==> src/rtl/comm_pkg.sv <==
// ---------------------------------------------------------------------------
// comm_pkg
// Shared definitions for the receive-side frame sync / SECDED decode stage.
//   sync_state_t      : frame synchroniser state encoding
//   DEFAULT_SYNC_WORD : frame sync pattern used when the top is not overridden
//   DATA_POS          : Hamming position feeding each data_out bit, LSB first
// ---------------------------------------------------------------------------
package comm_pkg;

   typedef enum logic [1:0] {
      SEARCH = 2'd0,
      VERIFY = 2'd1,
      LOCKED = 2'd2
   } sync_state_t;

   localparam logic [15:0] DEFAULT_SYNC_WORD = 16'hF628;

   localparam int DATA_BITS = 11;

   // data bit k is taken from Hamming position DATA_POS[k] (codeword bit POS-1)
   localparam logic [3:0] DATA_POS [DATA_BITS] = '{
      4'd3, 4'd5, 4'd6, 4'd7, 4'd9, 4'd10, 4'd11, 4'd12, 4'd13, 4'd14, 4'd15
   };

endpackage

==> src/rtl/secded_dec_15_11.sv <==
// ---------------------------------------------------------------------------
// secded_dec_15_11
// Purely combinational Hamming(15,11) + overall parity decoder.
//   code_word  in  16 : received word, bit i-1 = Hamming position i, bit 15
//                       = overall even parity
//   data       out 11 : extracted (and, for single errors, corrected) data
//   err_corr   out  1 : single error detected and corrected
//   err_uncorr out  1 : double error detected, data passed uncorrected
// ---------------------------------------------------------------------------
module secded_dec_15_11
   import comm_pkg::*;
(
   input  logic [15:0] code_word,
   output logic [10:0] data,
   output logic        err_corr,
   output logic        err_uncorr
);

   logic [3:0]  syndrome;
   logic        parity;
   logic [15:0] fixed;

   // Syndrome is the XOR of the positions of all set bits; an odd overall
   // parity means a single error that the syndrome locates (syndrome 0 means
   // the overall parity bit itself flipped). Even parity with a non-zero
   // syndrome is a double error, which is left untouched.
   always_comb begin
      syndrome   = '0;
      parity     = ^code_word;
      fixed      = code_word;
      data       = '0;
      err_corr   = 1'b0;
      err_uncorr = 1'b0;

      for (int i = 1; i <= 15; i++) begin
         if (code_word[i-1]) begin
            syndrome = syndrome ^ 4'(i);
         end
      end

      if (parity) begin
         err_corr = 1'b1;
         if (syndrome == 4'd0) begin
            fixed[15] = ~code_word[15];
         end else begin
            fixed[syndrome - 4'd1] = ~code_word[syndrome - 4'd1];
         end
      end else if (syndrome != 4'd0) begin
         err_uncorr = 1'b1;
      end

      for (int k = 0; k < DATA_BITS; k++) begin
         data[k] = fixed[DATA_POS[k] - 4'd1];
      end
   end

endmodule

==> src/rtl/frame_sync_decoder.sv <==
// ---------------------------------------------------------------------------
// frame_sync_decoder
// Finds and tracks frame sync words in the incoming word stream and SECDED
// decodes the payload words of locked frames.
//   clk_10       in   1 : sole clock, rising edge
//   reset        in   1 : asynchronous, active-high
//   in_word      in  16 : incoming channel word
//   in_valid     in   1 : in_word accepted on this edge
//   data_out     out 11 : decoded payload data
//   data_valid   out  1 : one-cycle pulse per decoded word
//   frame_start  out  1 : first payload word of a frame
//   err_corr     out  1 : decoded word had a corrected single error
//   err_uncorr   out  1 : decoded word had an uncorrectable double error
//   locked       out  1 : synchroniser is in LOCKED
//   corr_count   out 16 : saturating count of corrected words
//   uncorr_count out 16 : saturating count of uncorrectable words
//   frame_count  out 16 : wrapping count of locked frames with a good sync
// ---------------------------------------------------------------------------
module frame_sync_decoder
   import comm_pkg::*;
#(
   parameter logic [15:0] SYNC_WORD  = DEFAULT_SYNC_WORD,
   parameter int          SYNC_TOL   = 1,
   parameter int          FRAME_LEN  = 8,
   parameter int          LOCK_COUNT = 2,
   parameter int          LOSS_COUNT = 3
)
(
   input  logic        clk_10,
   input  logic        reset,
   input  logic [15:0] in_word,
   input  logic        in_valid,
   output logic [10:0] data_out,
   output logic        data_valid,
   output logic        frame_start,
   output logic        err_corr,
   output logic        err_uncorr,
   output logic        locked,
   output logic [15:0] corr_count,
   output logic [15:0] uncorr_count,
   output logic [15:0] frame_count
);

   localparam int CW = $clog2(FRAME_LEN + 1);
   localparam int HW = $clog2(LOCK_COUNT + 1);
   localparam int MW = $clog2(LOSS_COUNT + 1);

   // word_cnt == SYNC_SLOT marks the word that must carry the next sync
   localparam logic [CW-1:0] SYNC_SLOT   = CW'(FRAME_LEN);
   localparam logic [HW-1:0] HITS_TARGET = HW'(LOCK_COUNT);
   localparam logic [MW-1:0] MISS_LIMIT  = MW'(LOSS_COUNT);

   sync_state_t   state, state_n;
   logic [CW-1:0] word_cnt, word_cnt_n;
   logic [HW-1:0] hits, hits_n;
   logic [MW-1:0] misses, misses_n;

   logic [4:0]    sync_dist;
   logic          sync_hit;
   logic          emit;
   logic          emit_first;
   logic          good_sync;

   logic [10:0]   dec_data;
   logic          dec_corr;
   logic          dec_uncorr;

   secded_dec_15_11 u_dec (
      .code_word  (in_word),
      .data       (dec_data),
      .err_corr   (dec_corr),
      .err_uncorr (dec_uncorr)
   );

   // Sync match tolerates up to SYNC_TOL flipped bits against the pattern.
   always_comb begin
      sync_dist = '0;
      for (int i = 0; i < 16; i++) begin
         sync_dist = sync_dist + 5'(in_word[i] ^ SYNC_WORD[i]);
      end
      sync_hit = (32'(sync_dist) <= SYNC_TOL);
   end

   // Synchroniser state register; only accepted words move anything.
   always_ff @(posedge clk_10 or posedge reset) begin
      if (reset) begin
         state    <= SEARCH;
         word_cnt <= '0;
         hits     <= '0;
         misses   <= '0;
      end else begin
         state    <= state_n;
         word_cnt <= word_cnt_n;
         hits     <= hits_n;
         misses   <= misses_n;
      end
   end

   // Next-state logic. word_cnt counts payload words since the last sync
   // slot; in LOCKED a missed sync still re-aligns the frame (flywheel) until
   // LOSS_COUNT consecutive misses drop lock.
   always_comb begin
      state_n    = state;
      word_cnt_n = word_cnt;
      hits_n     = hits;
      misses_n   = misses;
      emit       = 1'b0;
      emit_first = 1'b0;
      good_sync  = 1'b0;

      if (in_valid) begin
         case (state)
            SEARCH: begin
               if (sync_hit) begin
                  word_cnt_n = '0;
                  misses_n   = '0;
                  if (HITS_TARGET == HW'(1)) begin
                     state_n = LOCKED;
                     hits_n  = '0;
                  end else begin
                     state_n = VERIFY;
                     hits_n  = HW'(1);
                  end
               end
            end

            VERIFY: begin
               if (word_cnt != SYNC_SLOT) begin
                  word_cnt_n = word_cnt + CW'(1);
               end else begin
                  word_cnt_n = '0;
                  if (!sync_hit) begin
                     state_n = SEARCH;
                     hits_n  = '0;
                  end else if (hits + HW'(1) == HITS_TARGET) begin
                     state_n  = LOCKED;
                     hits_n   = '0;
                     misses_n = '0;
                  end else begin
                     hits_n = hits + HW'(1);
                  end
               end
            end

            LOCKED: begin
               if (word_cnt != SYNC_SLOT) begin
                  emit       = 1'b1;
                  emit_first = (word_cnt == '0);
                  word_cnt_n = word_cnt + CW'(1);
               end else begin
                  word_cnt_n = '0;
                  if (sync_hit) begin
                     misses_n  = '0;
                     good_sync = 1'b1;
                  end else if (misses + MW'(1) == MISS_LIMIT) begin
                     state_n  = SEARCH;
                     misses_n = '0;
                     hits_n   = '0;
                  end else begin
                     misses_n = misses + MW'(1);
                  end
               end
            end

            default: begin
               state_n    = SEARCH;
               word_cnt_n = '0;
               hits_n     = '0;
               misses_n   = '0;
            end
         endcase
      end
   end

   assign locked = (state == LOCKED);

   // Output register and statistics. Pulses and flags last one cycle;
   // data_out holds the last decoded word between pulses.
   always_ff @(posedge clk_10 or posedge reset) begin
      if (reset) begin
         data_out     <= '0;
         data_valid   <= 1'b0;
         frame_start  <= 1'b0;
         err_corr     <= 1'b0;
         err_uncorr   <= 1'b0;
         corr_count   <= '0;
         uncorr_count <= '0;
         frame_count  <= '0;
      end else begin
         data_valid  <= emit;
         frame_start <= emit_first;
         err_corr    <= emit & dec_corr;
         err_uncorr  <= emit & dec_uncorr;
         if (emit) begin
            data_out <= dec_data;
         end
         if (emit && dec_corr && corr_count != 16'hFFFF) begin
            corr_count <= corr_count + 16'd1;
         end
         if (emit && dec_uncorr && uncorr_count != 16'hFFFF) begin
            uncorr_count <= uncorr_count + 16'd1;
         end
         if (good_sync) begin
            frame_count <= frame_count + 16'd1;
         end
      end
   end

endmodule

==> config.mk <==
export PLATFORM = ihp-sg13g2
export DESIGN_NAME = frame_sync_decoder
export DESIGN_NICKNAME = d
export VERILOG_FILES = /design/src/rtl/comm_pkg.sv /design/src/rtl/secded_dec_15_11.sv /design/src/rtl/frame_sync_decoder.sv
export SDC_FILE = /design/constraint.sdc
export NUM_CORES = 1
export LEC_CHECK = 0
export ABC_CLOCK_PERIOD_IN_PS = 1900
export BUFFER_PORTS_ARGS = -buffer_cell sg13g2_buf_2
export CORE_UTILIZATION = 51
export CTS_CLUSTER_DIAMETER = 80
export DETAILED_ROUTE_END_ITERATION = 8
export PLACE_DENSITY = 0.75
export SYNTH_ARGS = -nofsm -noshare
export SYNTH_HDL_FRONTEND = slang
export SYNTH_SLANG_ARGS = --single-unit
==> constraint.sdc <==
create_clock -name clk_10 -period 1.9 [get_ports clk_10]
set_input_delay 0.095 -clock clk_10 [delete_from_list [all_inputs] [get_ports clk_10]]
set_output_delay 0.095 -clock clk_10 [all_outputs]
set_load 0.05 [all_outputs]
# Word level (Yosys, flattened, before mapping)

Index checks and enable logic that the tools add are counted.

Add/subtract/negate cells: 22
$lt $le $gt $ge: 3
Equality and inequality tests: 15
Multiplexer cells: 58
Bitwise operators: 25
Reductions and logical operators: 15

Operators with widths:

| operator              | number |
|---|---|
| $add 5x1->5           | 11 |
| $add 16x1->16 const B | 3 |
| $mux 4                | 10 |
| $mux 2                | 19 |
| $ne 16x16->1 const B  | 2 |
| $mux 15               | 2 |
| $pmux 2 s3            | 3 |
| $bwmux 16             | 1 |
| $mux 1                | 16 |
| $reduce_xor 16->1     | 1 |
| $mux 3                | 4 |
| $ne 2x2->1 const B    | 6 |
| $not 2->2             | 6 |
| $not 3->3             | 4 |
| $reduce_and 6->1      | 2 |
| $not 1->1             | 9 |
| $logic_not 4->1       | 2 |
| $pmux 4 s2            | 1 |
| $reduce_and 7->1      | 1 |
| $eq 2x2->1 const B    | 3 |
| $add 4x1->5           | 1 |
| $le 5x1->1 const B    | 1 |
| $logic_and 1x1->1     | 5 |
| $lt 4x5->1 const B    | 1 |
| 20 further kinds      | 24 |

Register bits after elaboration: 73
Logic and storage cells: 150

# Longest topological paths before layout

Gate-level depths: netlist of run 1.

Depth after elaboration: 34
Gate-level depth with buffers: 12
Mapped depth without buffers: 11

# Hierarchy

A second synthesis of run 1 with hierarchy kept.

Cell total of the unflattened synthesis: 475
Area, all modules: 7,937.7 um^2

Modules (own cells, without submodules):

| module             | instances | cells each | area each (um^2) |
|---|---|---|---|
| frame_sync_decoder | 1         | 354        | 6,495.3 |
| secded_dec_15_11   | 1         | 121        | 1,442.3 |

# Least setup slack after synthesis of run 1

Ideal clock, no wire load.

Kind: input port to flip-flop
From: in in_word[14]
To: reg frame_count[15]
Library setup time: 0.129 ns
Data arrival time: 1.760 ns
Data required time: 1.771 ns
Path slack: 0.010 ns
Stages: 10
Buffers on the path: 2
Path through: buf_8 -> xnor2_1 -> xnor2_1 -> xnor2_1 -> mux2_1 -> nor4_2 -> and3_1 -> buf_2 -> nand4_1 -> xnor2_1

Word-level cells in the longest chain between the ends: 8

Ends and longest elaborated chain:

| element                    | line                      | source |
|---|---|---|
| start: declaration         | frame_sync_decoder.sv:31  | `input logic [15:0] in_word,` |
| $not 1->1 (no source line) | -                         |  |
| $add 5x1->5 (2 in series)  | frame_sync_decoder.sv:79  | `sync_dist = sync_dist + 5'(in_word[i] ^ SYNC_WORD[i]);` |
| $le 5x1->1                 | frame_sync_decoder.sv:81  | `sync_hit = (32'(sync_dist) <= SYNC_TOL);` |
| $mux 1                     | frame_sync_decoder.sv:152 | `if (sync_hit) begin` |
| $mux 1                     | frame_sync_decoder.sv:146 | `if (word_cnt != SYNC_SLOT) begin` |
| $mux 1                     | frame_sync_decoder.sv:112 | `case (state)` |
| $mux 1                     | frame_sync_decoder.sv:111 | `if (in_valid) begin` |
| end signal: assignment     | frame_sync_decoder.sv:204 | `frame_count <= frame_count + 16'd1;` |
| end: declaration           | frame_sync_decoder.sv:41  | `output logic [15:0] frame_count` |

Every way passes these cells.
A chain may end at the register's enable or synchronous reset.

# Final worst setup path of run 1

From: reg state[0]
To: reg uncorr_count[4]

Word-level cells in the longest chain between the ends: 5

Ends and longest elaborated chain:

| element                         | line                      | source |
|---|---|---|
| start: declaration              | frame_sync_decoder.sv:53  | `sync_state_t state, state_n;` |
| start signal: assignment        | frame_sync_decoder.sv:92  | `state <= state_n;` |
| $eq 2x2->1                      | frame_sync_decoder.sv:112 |  |
| $mux 1                          | frame_sync_decoder.sv:112 |  |
| $mux 1                          | frame_sync_decoder.sv:111 |  |
| $logic_and 1x1->1 (2 in series) | frame_sync_decoder.sv:200 | `if (emit && dec_uncorr && uncorr_count != 16'hFFFF) begin` |
| end signal: assignment          | frame_sync_decoder.sv:201 | `uncorr_count <= uncorr_count + 16'd1;` |
| end: declaration                | frame_sync_decoder.sv:40  | `output logic [15:0] uncorr_count,` |

Every way passes these cells.

==> results.py, run 1 <==
metrics = {
    "run_status": {
        "status": "finished, violations left",
        "violations": "fanout limit",
    },
    "power": {
        "power_density_nw_per_um2": 544.4,
        "power_switching_uw": 1411,
        "pwr-share-seq": 0.510,
        "p_leak_uw": 0.4149,
        "clockPowerShare": 0.214,
        "p_int_uw": 3548,
        "peakVddDrop_uv": 6897,
        "swShare": 0.2845,
        "power_frac_comb": 0.276,
    },
    "synth": {
        "syn_nets": 489,
        "syn_area_per_cell_um2": 16.62,
        "synth_ff_type": "dfrbpq_1",
        "yosysTopAreaCell": "dfrbpq_1",
        "synth_top_area_share": 0.4580,
        "syn_inst": 470,
        "syn-cell-area_um2": 7809,
        "ys_ff_latch": 73,
        "synthDistinctLibCells": 31,
        "synth.cells.most_frequent": "dfrbpq_1 (73), xnor2_1 (65), nand2_1 (41)",
        "post-synth-top-count-cell": "dfrbpq_1",
        "yosysWarningCount": 1,
        "synth_area_leaders": "dfrbpq_1 (46%), xnor2_1 (12%), nand2_1 (3.8%)",
        "yosysSeqAreaShare": 0.4580,
    },
    "final_layout": {
        "fill_cells": 789,
        "fin_area_um2": 9110,
        "num_antenna_cells": 0,
        "multi_input_area_um2": 3892,
        "regArea_um2": 3576,
        "synthToLayoutAreaGrowth_pct": 16.66,
        "post_layout_nonfiller_instances": 596,
        "drive_gt1_frac": 0.1762,
        "nNetsFinal": 610,
    },
    "timing": {
        "hold_viol_final": 0,
        "clock.fmax_mhz": 593.8,
        "min_period_ns": 1.684,
        "slew_headroom": 0.8645,
        "finalMaxSlewViolations": 0,
        "setup_viol": 0,
        "worst_clock_skew_ns": 0.003533,
        "min_period_over_period": 0.8863,
        "worst_pin_slew_ns": 0.3398,
        "rsz0062_at_grt": "no",
        "drv_fanout": 1,
    },
    "critical_path": {
        "r2r_end": "uncorr_count[4]",
        "path_cells": "inv_1, nand2_1, inv_1, nand2_1, nand2b_1, inv_1, nand2b_1, a221oi_1, buf_1, nand4_1, xnor2_1",
        "cpPeakStageDelay_ns": 0.22,
        "crit_top_cell": "inv_1",
        "required_ns": 2.11,
        "endpoint": "uncorr_count[4]",
        "critPathMaxFanout": 7,
        "r2r_start": "state[0]",
        "crit_path_start": "state[0]",
        "rrSetupSlack_ns": 0.22,
        "reg2reg_depth": 11,
        "worstSetupStartpointType": "flop",
        "cpMaxStageDelayCell": "dfrbpq_1",
        "cp-end-kind": "flop",
        "cp.arrival_ns": 1.90,
        "crit_type": "flop to flop",
    },
    "routing": {
        "route.antenna.remaining_nets": 0,
        "wire_per_inst_um": 24.97,
        "drt_iter0_drc": 159,
        "via_per_inst": 6.228,
        "drcViolationCount": 0,
        "drt_wl_total_mm": 14.88,
        "via_count": 3712,
        "firstDrtPassIters": 4,
    },
    "floorplan": {
        "die_area_um2": 25200,
        "rows": 32,
        "core_area_um2": 14920,
        "chipHeight_um": 158.7,
        "ioPinCount": 83,
        "start_util": 0.5233,
        "die_w_um": 158.7,
        "tap_cells": 0,
    },
    "clock_tree": {
        "cts_made_buffers": 17,
        "cts.sinks": 73,
        "cts_tree": "done",
        "clock_latency_ns": 0.33,
        "cts.clk_slew.worst_paths_ns": 0.03,
        "cts_max_level": 4,
        "clockBufferDepth": 2,
        "cts_root_buf": "buf_4",
        "cts_setup_buffers": 0,
    },
    "global_routing": {
        "grt_overflow": 0,
        "grt_pass1_wl_mm": 23.44,
        "grtUsageTotal": 0.07958,
        "grt_pass1_vias": 3654,
        "grt_max_degree": 17,
        "antenna_found_initial": 0,
    },
    "placed_design": {
        "place.detailed.hpwl_mm": 11.83,
        "gp_congestion": 0.5388,
        "placed_cell_area_um2": 8657,
        "dp.cells": 571,
        "io_buffers": 82,
    },
    "min_path": {
        "hold_path.class": "primary input to asynchronous set/reset pin",
    },
    "run": {
        "max_cap_violations": 0,
    },
}
## power groups by stage
stage | sequential (µW) | combinational, µW | clock [µW]
after floorplan | 2820 | 733 | 0
after global placement | 2550 | 1340 | 0
after detailed placement | 2550 | 1370 | 0
after CTS | 2530 | 1370 | 1080
after global routing | 2560 | 1480 | 1140
final | 2530 | 1370 | 1060
## routing by layer
layer | vias to the layer above | track usage | routed length [µm]
Metal5 | - | 0 | 18
Metal4 | 3 | 0 | 582
Metal3 | 105 | 0.1254 | 6688
Metal2 | 1698 | 0.2020 | 7594
Metal1 | 1906 | - | -
## worst min path at each step
stage / to / depth (start not counted) / slack [ns] / start
after floorplan: data_out[6] / 2 / 0.24 / in_word[10]
after global placement: hits[1] / 1 / 0.27 / hits[1]
after detailed placement: hits[1] / 1 / 0.27 / hits[1]
after CTS: uncorr_count[6] / 2 / 0.01 / reset
after global routing: uncorr_count[6] / 2 / 0.002 / reset
final: uncorr_count[6] / 2 / 0.03 / reset
## placed cells by master, fill, tap and decap left out, drive strengths merged, types with 13 or more instances in the layout
master / n
inv: 32
nand2: 43
nor2: 29
a21oi: 16
xor2: 20
o21ai: 26
mux2: 16
nor3: 15
buf: 142
xnor2: 65
nand3: 29
dfrbpq: 73
and2: 13
## flip-flops by register name (all words and copies together) (netlist names)
register,count
data_out,11
err_corr,1
uncorr_count,16
data_valid,1
hits,2
state,2
frame_start,1
err_uncorr,1
corr_count,16
misses,2
word_cnt,4
frame_count,16
## area by class of cell
| type | instances | area share |
|---|---|---|
| Multi-Input combinational cell | 348 | 0.4272 |
| Sequential cell | 73 | 0.3926 |
| Timing Repair Buffer | 126 | 0.1181 |
| Clock buffer | 17 | 0.04302 |
| Inverter | 25 | 0.01494 |
| Clock inverter | 7 | 0.004182 |
## cell families after synthesis
kind of cell | count (synthesis) | synth area share
multiplexers | 18 | 0.04694
buffers and inverters | 49 | 0.04461
AO/OA/AOI/OAI | 62 | 0.08105
XOR/XNOR | 85 | 0.1580
AND/OR/NAND/NOR | 183 | 0.2114
flip-flops | 73 | 0.4580
## what timing repair did
item	4_1_cts	5_1_grt
endpoints found under the hold margin	1	0
setup endpoints to repair	0	1
gates resized for setup	0	1
hold buffers	1	0
## per-stage QoR
step | setup TNS, ns | worst slack, ns | utilization | power [µW] | hold WS [ns]
after CTS | 0 | 0.2081 | 0.6100 | 4984 | 0.01121
after detailed placement | -0.02518 | -0.02518 | 0.5801 | 3922 | 0.2675
after global placement | 0 | 0.06889 | 0.5801 | 3892 | 0.2693
final | 0 | 0.2160 | 0.6105 | 4959 | 0.02853
after floorplan | 0 | 0.01046 | - | 3552 | 0.2396
after global routing | 0 | 0.03686 | 0.6105 | 5179 | 0.002252
## critical path: cells and delay by family, from the launching register on
kind,cells,cell delay [ns]
simple gates,5,0.58
buf+inv,4,0.50
flops,1,0.22
compound gates,1,0.16
xor+xnor,1,0.12
No activity file was read; power rests on OpenSTA's default activity.
==> run 2: changes to the inputs <==
--- a/config.mk
+++ b/config.mk
@@ -7,10 +7,10 @@
 export LEC_CHECK = 0
 export ABC_CLOCK_PERIOD_IN_PS = 1900
 export BUFFER_PORTS_ARGS = -buffer_cell sg13g2_buf_2
-export CORE_UTILIZATION = 51
+export CORE_UTILIZATION = 42
 export CTS_CLUSTER_DIAMETER = 80
 export DETAILED_ROUTE_END_ITERATION = 8
-export PLACE_DENSITY = 0.75
+export PLACE_DENSITY = 0.66
 export SYNTH_ARGS = -nofsm -noshare
 export SYNTH_HDL_FRONTEND = slang
 export SYNTH_SLANG_ARGS = --single-unit
==> run 2 against run 1 <==
The flow still finishes with violations (fanout limit). Clock skew grew 0.0040 ns. Wire length grew 2.2%. Worst hold slack gained 0.032 ns. First-iteration DRC count grew 67%. Final cell count grew 1.3%. Core utilization shrank 9.9 points. Total power grew 0.88%. Critical endpoint is now corr_count[3]. Largest cell class unchanged.
==> results.py, run 2 (same netlist as run 1, synthesis figures left out) <==
metrics = {
    "floorplan": {
        "rows": 35,
        "tap_cells": 0,
        "core_area_um2": 17970,
        "chipHeight_um": 171.4,
        "start_util": 0.4345,
        "die_area_um2": 29360,
        "die_w_um": 171.4,
        "ioPinCount": 83,
    },
    "run_status": {
        "status": "finished, violations left",
        "violations": "fanout limit",
    },
    "final_layout": {
        "fin_area_um2": 9186,
        "fill_cells": 1042,
        "num_antenna_cells": 0,
        "final_cell_mix": "buf_2 (85), dfrbpq_1 (73), xnor2_1 (65)",
        "largestRegisters": "corr_count: 16 flops, frame_count: 16 flops, uncorr_count: 16 flops",
        "drive_gt1_frac": 0.1772,
        "fin_util": 0.5112,
        "final_common_cell": "buf_2",
        "synthToLayoutAreaGrowth_pct": 17.63,
        "nNetsFinal": 618,
        "post_layout_nonfiller_instances": 604,
    },
    "routing": {
        "via_count": 3727,
        "drcViolationCount": 0,
        "wire_per_inst_um": 25.18,
        "firstDrtPassIters": 4,
        "drt_wl_total_mm": 15.21,
        "via_per_inst": 6.171,
        "route.antenna.remaining_nets": 0,
        "drt_iter0_drc": 266,
    },
    "timing": {
        "min_period_over_period": 0.8851,
        "hold_viol_final": 0,
        "setup_viol": 0,
        "rsz0062_at_grt": "no",
        "drv_fanout": 1,
        "finalMaxSlewViolations": 0,
        "finalSetupTns_ns": 0,
        "worst_clock_skew_ns": 0.007538,
        "clock.fmax_mhz": 594.6,
        "slew_headroom": 0.8571,
        "min_period_ns": 1.682,
        "worst_pin_slew_ns": 0.3583,
    },
    "global_routing": {
        "antenna_found_initial": 0,
        "grt_pass1_wl_mm": 24.54,
        "grt_max_degree": 17,
        "grtUsageTotal": 0.07250,
        "grt_overflow": 0,
        "grt_pass1_vias": 3916,
    },
    "placed_design": {
        "place.detailed.hpwl_mm": 11.96,
        "io_buffers": 82,
        "gp_congestion": 0.5134,
        "placed_cell_area_um2": 8731,
        "dp.cells": 579,
    },
    "power": {
        "power_switching_uw": 1436,
        "peakVddDrop_uv": 5359,
        "p_int_uw": 3566,
        "clockPowerShare": 0.213,
        "swShare": 0.2871,
        "pwr-share-seq": 0.507,
        "p_leak_uw": 0.5969,
        "power_density_nw_per_um2": 544.6,
        "power_frac_comb": 0.280,
    },
    "critical_path": {
        "cpMaxStageDelayCell": "dfrbpq_1",
        "cpPeakStageDelay_ns": 0.25,
        "cp-end-kind": "flop",
        "crit_top_cell": "nand2_1",
        "required_ns": 2.11,
        "crit_type": "flop to flop",
        "crit_family": "simple AND/OR/NAND/NOR gates",
        "path_cells": "nand2_1, inv_1, nand2_1, nand2b_1, inv_1, buf_1, nand2_2, nor3_1, buf_1, nand2_1, xnor2_1",
        "worstSetupStartpointType": "flop",
        "cp.arrival_ns": 1.89,
        "critPathMaxFanout": 7,
        "path_buf_inv": 4,
    },
    "clock_tree": {
        "cts_made_buffers": 17,
        "cts.clk_slew.worst_paths_ns": 0.03,
        "clock_latency_ns": 0.34,
        "clockBufferDepth": 2,
        "cts_max_level": 4,
        "cts_setup_buffers": 0,
        "cts_root_buf": "buf_4",
        "cts.sinks": 73,
        "cts_tree": "done",
    },
    "run": {
        "max_cap_violations": 0,
    },
    "min_path": {
        "hold_path.class": "primary input to flop",
    },
}
-- run 2: cell type report --
type | instances | area (µm²) | area share
clock buffers | 17 | 391.9 | 0.04266
clock inverters | 7 | 38.10 | 0.004148
inverters | 25 | 136.1 | 0.01481
multi-input cells | 348 | 3892 | 0.4237
flip-flops and latches | 73 | 3576 | 0.3893
repair buffers | 134 | 1152 | 0.1254
-- run 2: worst paths after layout --
check | from | endpoint | slack, ns | cells after the start
worst min register to register | hits[1] | hits[1] | 0.28 | 1
worst max register to register | state[1] | corr_count[3] | 0.22 | 11
min in group asynchronous | reset | word_cnt[2] | 0.15 | 2
worst max-delay path | state[1] | corr_count[3] | 0.22 | 11
max in group asynchronous | reset | data_out[3] | 1.22 | 4
worst min-delay path | in_word[12] | data_out[8] | 0.06 | 3
-- run 2: worst reg2reg max path, delay by kind of cell (launching register included) --
kind / cells / stage delay, ns
xor gates and xnor gates: 1 / 0.10
buffers and inverters: 4 / 0.45
DFF: 1 / 0.25
and+or+nand+nor: 6 / 0.75
-- run 2: repair_timing --
action,4_1_cts,5_1_grt
hold buffers,1,0
hold endpoints to repair,1,0
endpoints found under the setup margin,0,5
gates resized for setup,0,2
-- run 2: power groups by stage --
stage | logic, µW | registers [µW] | clock network (µW)
after global placement | 1370 | 2550 | 0
after floorplan | 733 | 2820 | 0
after CTS | 1400 | 2540 | 1090
after detailed placement | 1400 | 2560 | 0
after global routing | 1520 | 2560 | 1160
final | 1400 | 2530 | 1070
-- run 2: metal layers --
metal | vias to the layer above | GRT usage | wire length, µm
Metal4 | 0 | 0.002950 | 455
Metal3 | 72 | 0.1176 | 7102
Metal1 | 1925 | - | -
Metal5 | - | 0 | 0
Metal2 | 1730 | 0.1755 | 7649
-- run 2: per-stage QoR --
stage	setup WS (ns)	hold slack (ns)	power, µW
after floorplan	0.01046	0.2396	3552
after global placement	0.06859	0.2666	3923
after detailed placement	-0.003697	0.2725	3954
after CTS	0.1840	0.05067	5026
after global routing	0.01186	0.03646	5240
final	0.2183	0.06081	5003
==> run 3: changes to the inputs <==
--- a/config.mk
+++ b/config.mk
@@ -7,6 +7,7 @@
 export LEC_CHECK = 0
 export ABC_CLOCK_PERIOD_IN_PS = 1900
 export BUFFER_PORTS_ARGS = -buffer_cell sg13g2_buf_2
+export CORE_ASPECT_RATIO = 2
 export CORE_UTILIZATION = 42
 export CTS_CLUSTER_DIAMETER = 80
 export DETAILED_ROUTE_END_ITERATION = 8
==> run 3 against run 2 <==
The flow still finishes with violations (fanout limit). Critical path depth is the same. Design area increased by 3.1%. Via count shrank 3.8%. Critical endpoint is now uncorr_count[7]. Largest cell class unchanged.
==> results.py, run 3 (same netlist as run 1, synthesis figures left out) <==
metrics = {
    "clock_tree": {
        "cts.clk_slew.worst_paths_ns": 0.03,
        "cts_tree": "done",
        "cts_max_level": 4,
        "cts.sinks": 73,
        "cts_root_buf": "buf_8",
        "hold_buffers": 0,
        "clock_latency_ns": 0.29,
        "cts_made_buffers": 17,
        "clockBufferDepth": 2,
    },
    "critical_path": {
        "worstSetupStartpointType": "primary input",
        "required_ns": 2.07,
        "cp.arrival_ns": 1.95,
        "crit_type": "primary input to flop",
        "critPathMaxFanout": 7,
        "cp-end-kind": "flop",
    },
    "floorplan": {
        "die_w_um": 131.4,
        "ioPinCount": 83,
        "core_area_um2": 18140,
        "tap_cells": 0,
        "chipHeight_um": 227.8,
        "die_area_um2": 29940,
        "start_util": 0.4304,
        "rows": 50,
    },
    "routing": {
        "drcViolationCount": 0,
        "via_count": 3585,
        "wire_per_inst_um": 25.92,
        "drt_iter0_drc": 242,
        "drt_wl_total_mm": 15.40,
        "dr_wl_metal3_mm": 6.043,
        "via_per_inst": 6.035,
        "route.antenna.remaining_nets": 0,
        "metal2_length_mm": 8.666,
        "wl_metal4_um": 685,
        "firstDrtPassIters": 4,
    },
    "timing": {
        "hold_viol_final": 0,
        "min_period_ns": 1.780,
        "finalMaxSlewViolations": 0,
        "min_period_over_period": 0.9370,
        "hold_ws_ns": 0.06772,
        "worst_pin_slew_ns": 0.3292,
        "fin_ws_ns": 0.1196,
        "rsz0062_at_grt": "yes",
        "worst_clock_skew_ns": 0.004845,
        "drv_fanout": 1,
        "slew_headroom": 0.8687,
        "setup_viol": 0,
        "clock.fmax_mhz": 561.7,
    },
    "placed_design": {
        "gp_congestion": 0.5182,
        "place.detailed.hpwl_mm": 12.51,
        "pre_cts_slack_ns": -0.1693,
        "io_buffers": 82,
    },
    "min_path": {
        "hold_path.class": "primary input to flop",
    },
    "final_layout": {
        "synthToLayoutAreaGrowth_pct": 21.24,
        "nNetsFinal": 608,
        "largestRegisters": "corr_count: 16 flops, frame_count: 16 flops, uncorr_count: 16 flops",
        "final_common_cell": "buf_2",
        "num_antenna_cells": 0,
        "fill_cells": 1041,
        "final_cell_mix": "buf_2 (86), dfrbpq_1 (73), xnor2_1 (65)",
        "drive_gt1_frac": 0.1852,
    },
    "power": {
        "peakVddDrop_uv": 3871,
        "p_leak_uw": 0.5977,
        "power_density_nw_per_um2": 602.8,
    },
    "global_routing": {
        "grtUsageTotal": 0.07339,
        "grt_max_degree": 17,
        "grt_pass1_wl_mm": 24.13,
        "grt_overflow": 0,
        "antenna_found_initial": 0,
        "grt_pass1_vias": 3623,
    },
    "run_status": {
        "status": "finished, violations left",
        "violations": "fanout limit",
    },
    "run": {
        "max_cap_violations": 0,
    },
}
## run 3: stage by stage
stage                     utilization  power (µW)  instance area, µm²  instances  setup TNS (ns)
after CTS                      0.5212        5751                9457        594               0
after floorplan                     -        3552                7809        470               0
after global routing           0.5218        5946                9468        594       -0.004216
after detailed placement       0.4778        3945                8669        570          -1.208
final                          0.5218        5707                9468        594               0
after global placement         0.4778        3913                8669        570         -0.6447
## run 3: area by class of cell
| cell class | instances | area [µm²] | area share |
|---|---|---|---|
| multi-input combinational | 348 | 3894 | 0.4113 |
| timing repair buffer | 124 | 1072 | 0.1133 |
| clock buffer | 17 | 749.3 | 0.07915 |
| clock inverter | 7 | 38.10 | 0.004025 |
| inverter | 25 | 137.9 | 0.01456 |
| sequential | 73 | 3576 | 0.3777 |
## run 3: critical path, cell delays in order
cell	delay, ns
buf_2	0.11
xor2_1	0.31
xnor2_1	0.25
xnor2_1	0.21
nor2_1	0.11
mux2_1	0.18
a221oi_1	0.15
buf_2	0.15
buf_1	0.14
nand3_1	0.13
xnor2_1	0.12
## run 3: where the power goes
part           switching, µW  internal (µW)  total [µW]
sequential               127           2400        2530
combinational            878            512        1390
clock                    517           1270        1790
## run 3: path summary, 6_finish.rpt
path / startpoint / cells past startpoint / slack (ns) / to
setup / recovery: in_word[13] / 11 / 0.12 / uncorr_count[7]
hold / removal: in_valid / 3 / 0.07 / frame_start
setup reg to reg: state[0] / 12 / 0.21 / uncorr_count[7]
hold reg to reg: hits[1] / 1 / 0.28 / hits[1]
max in group asynchronous: reset / 4 / 1.24 / frame_count[0]
min in group asynchronous: reset / 2 / 0.15 / data_out[3]
## run 3: timing repair
| item | 4_1_cts | 5_1_grt |
|---|---|---|
| resized for setup | 0 | 3 |
| setup buffers | 0 | 0 |
| endpoints found under the setup margin | 0 | 6 |
| hold endpoints to repair | 0 | 0 |
## run 3: per-layer routing
layer,global-route usage,share of wire,up-vias
Metal5,0,0,-
Metal4,0.004271,0.044,0
Metal3,0.09643,0.39,90
Metal2,0.2085,0.56,1581
Metal1,-,-,1914
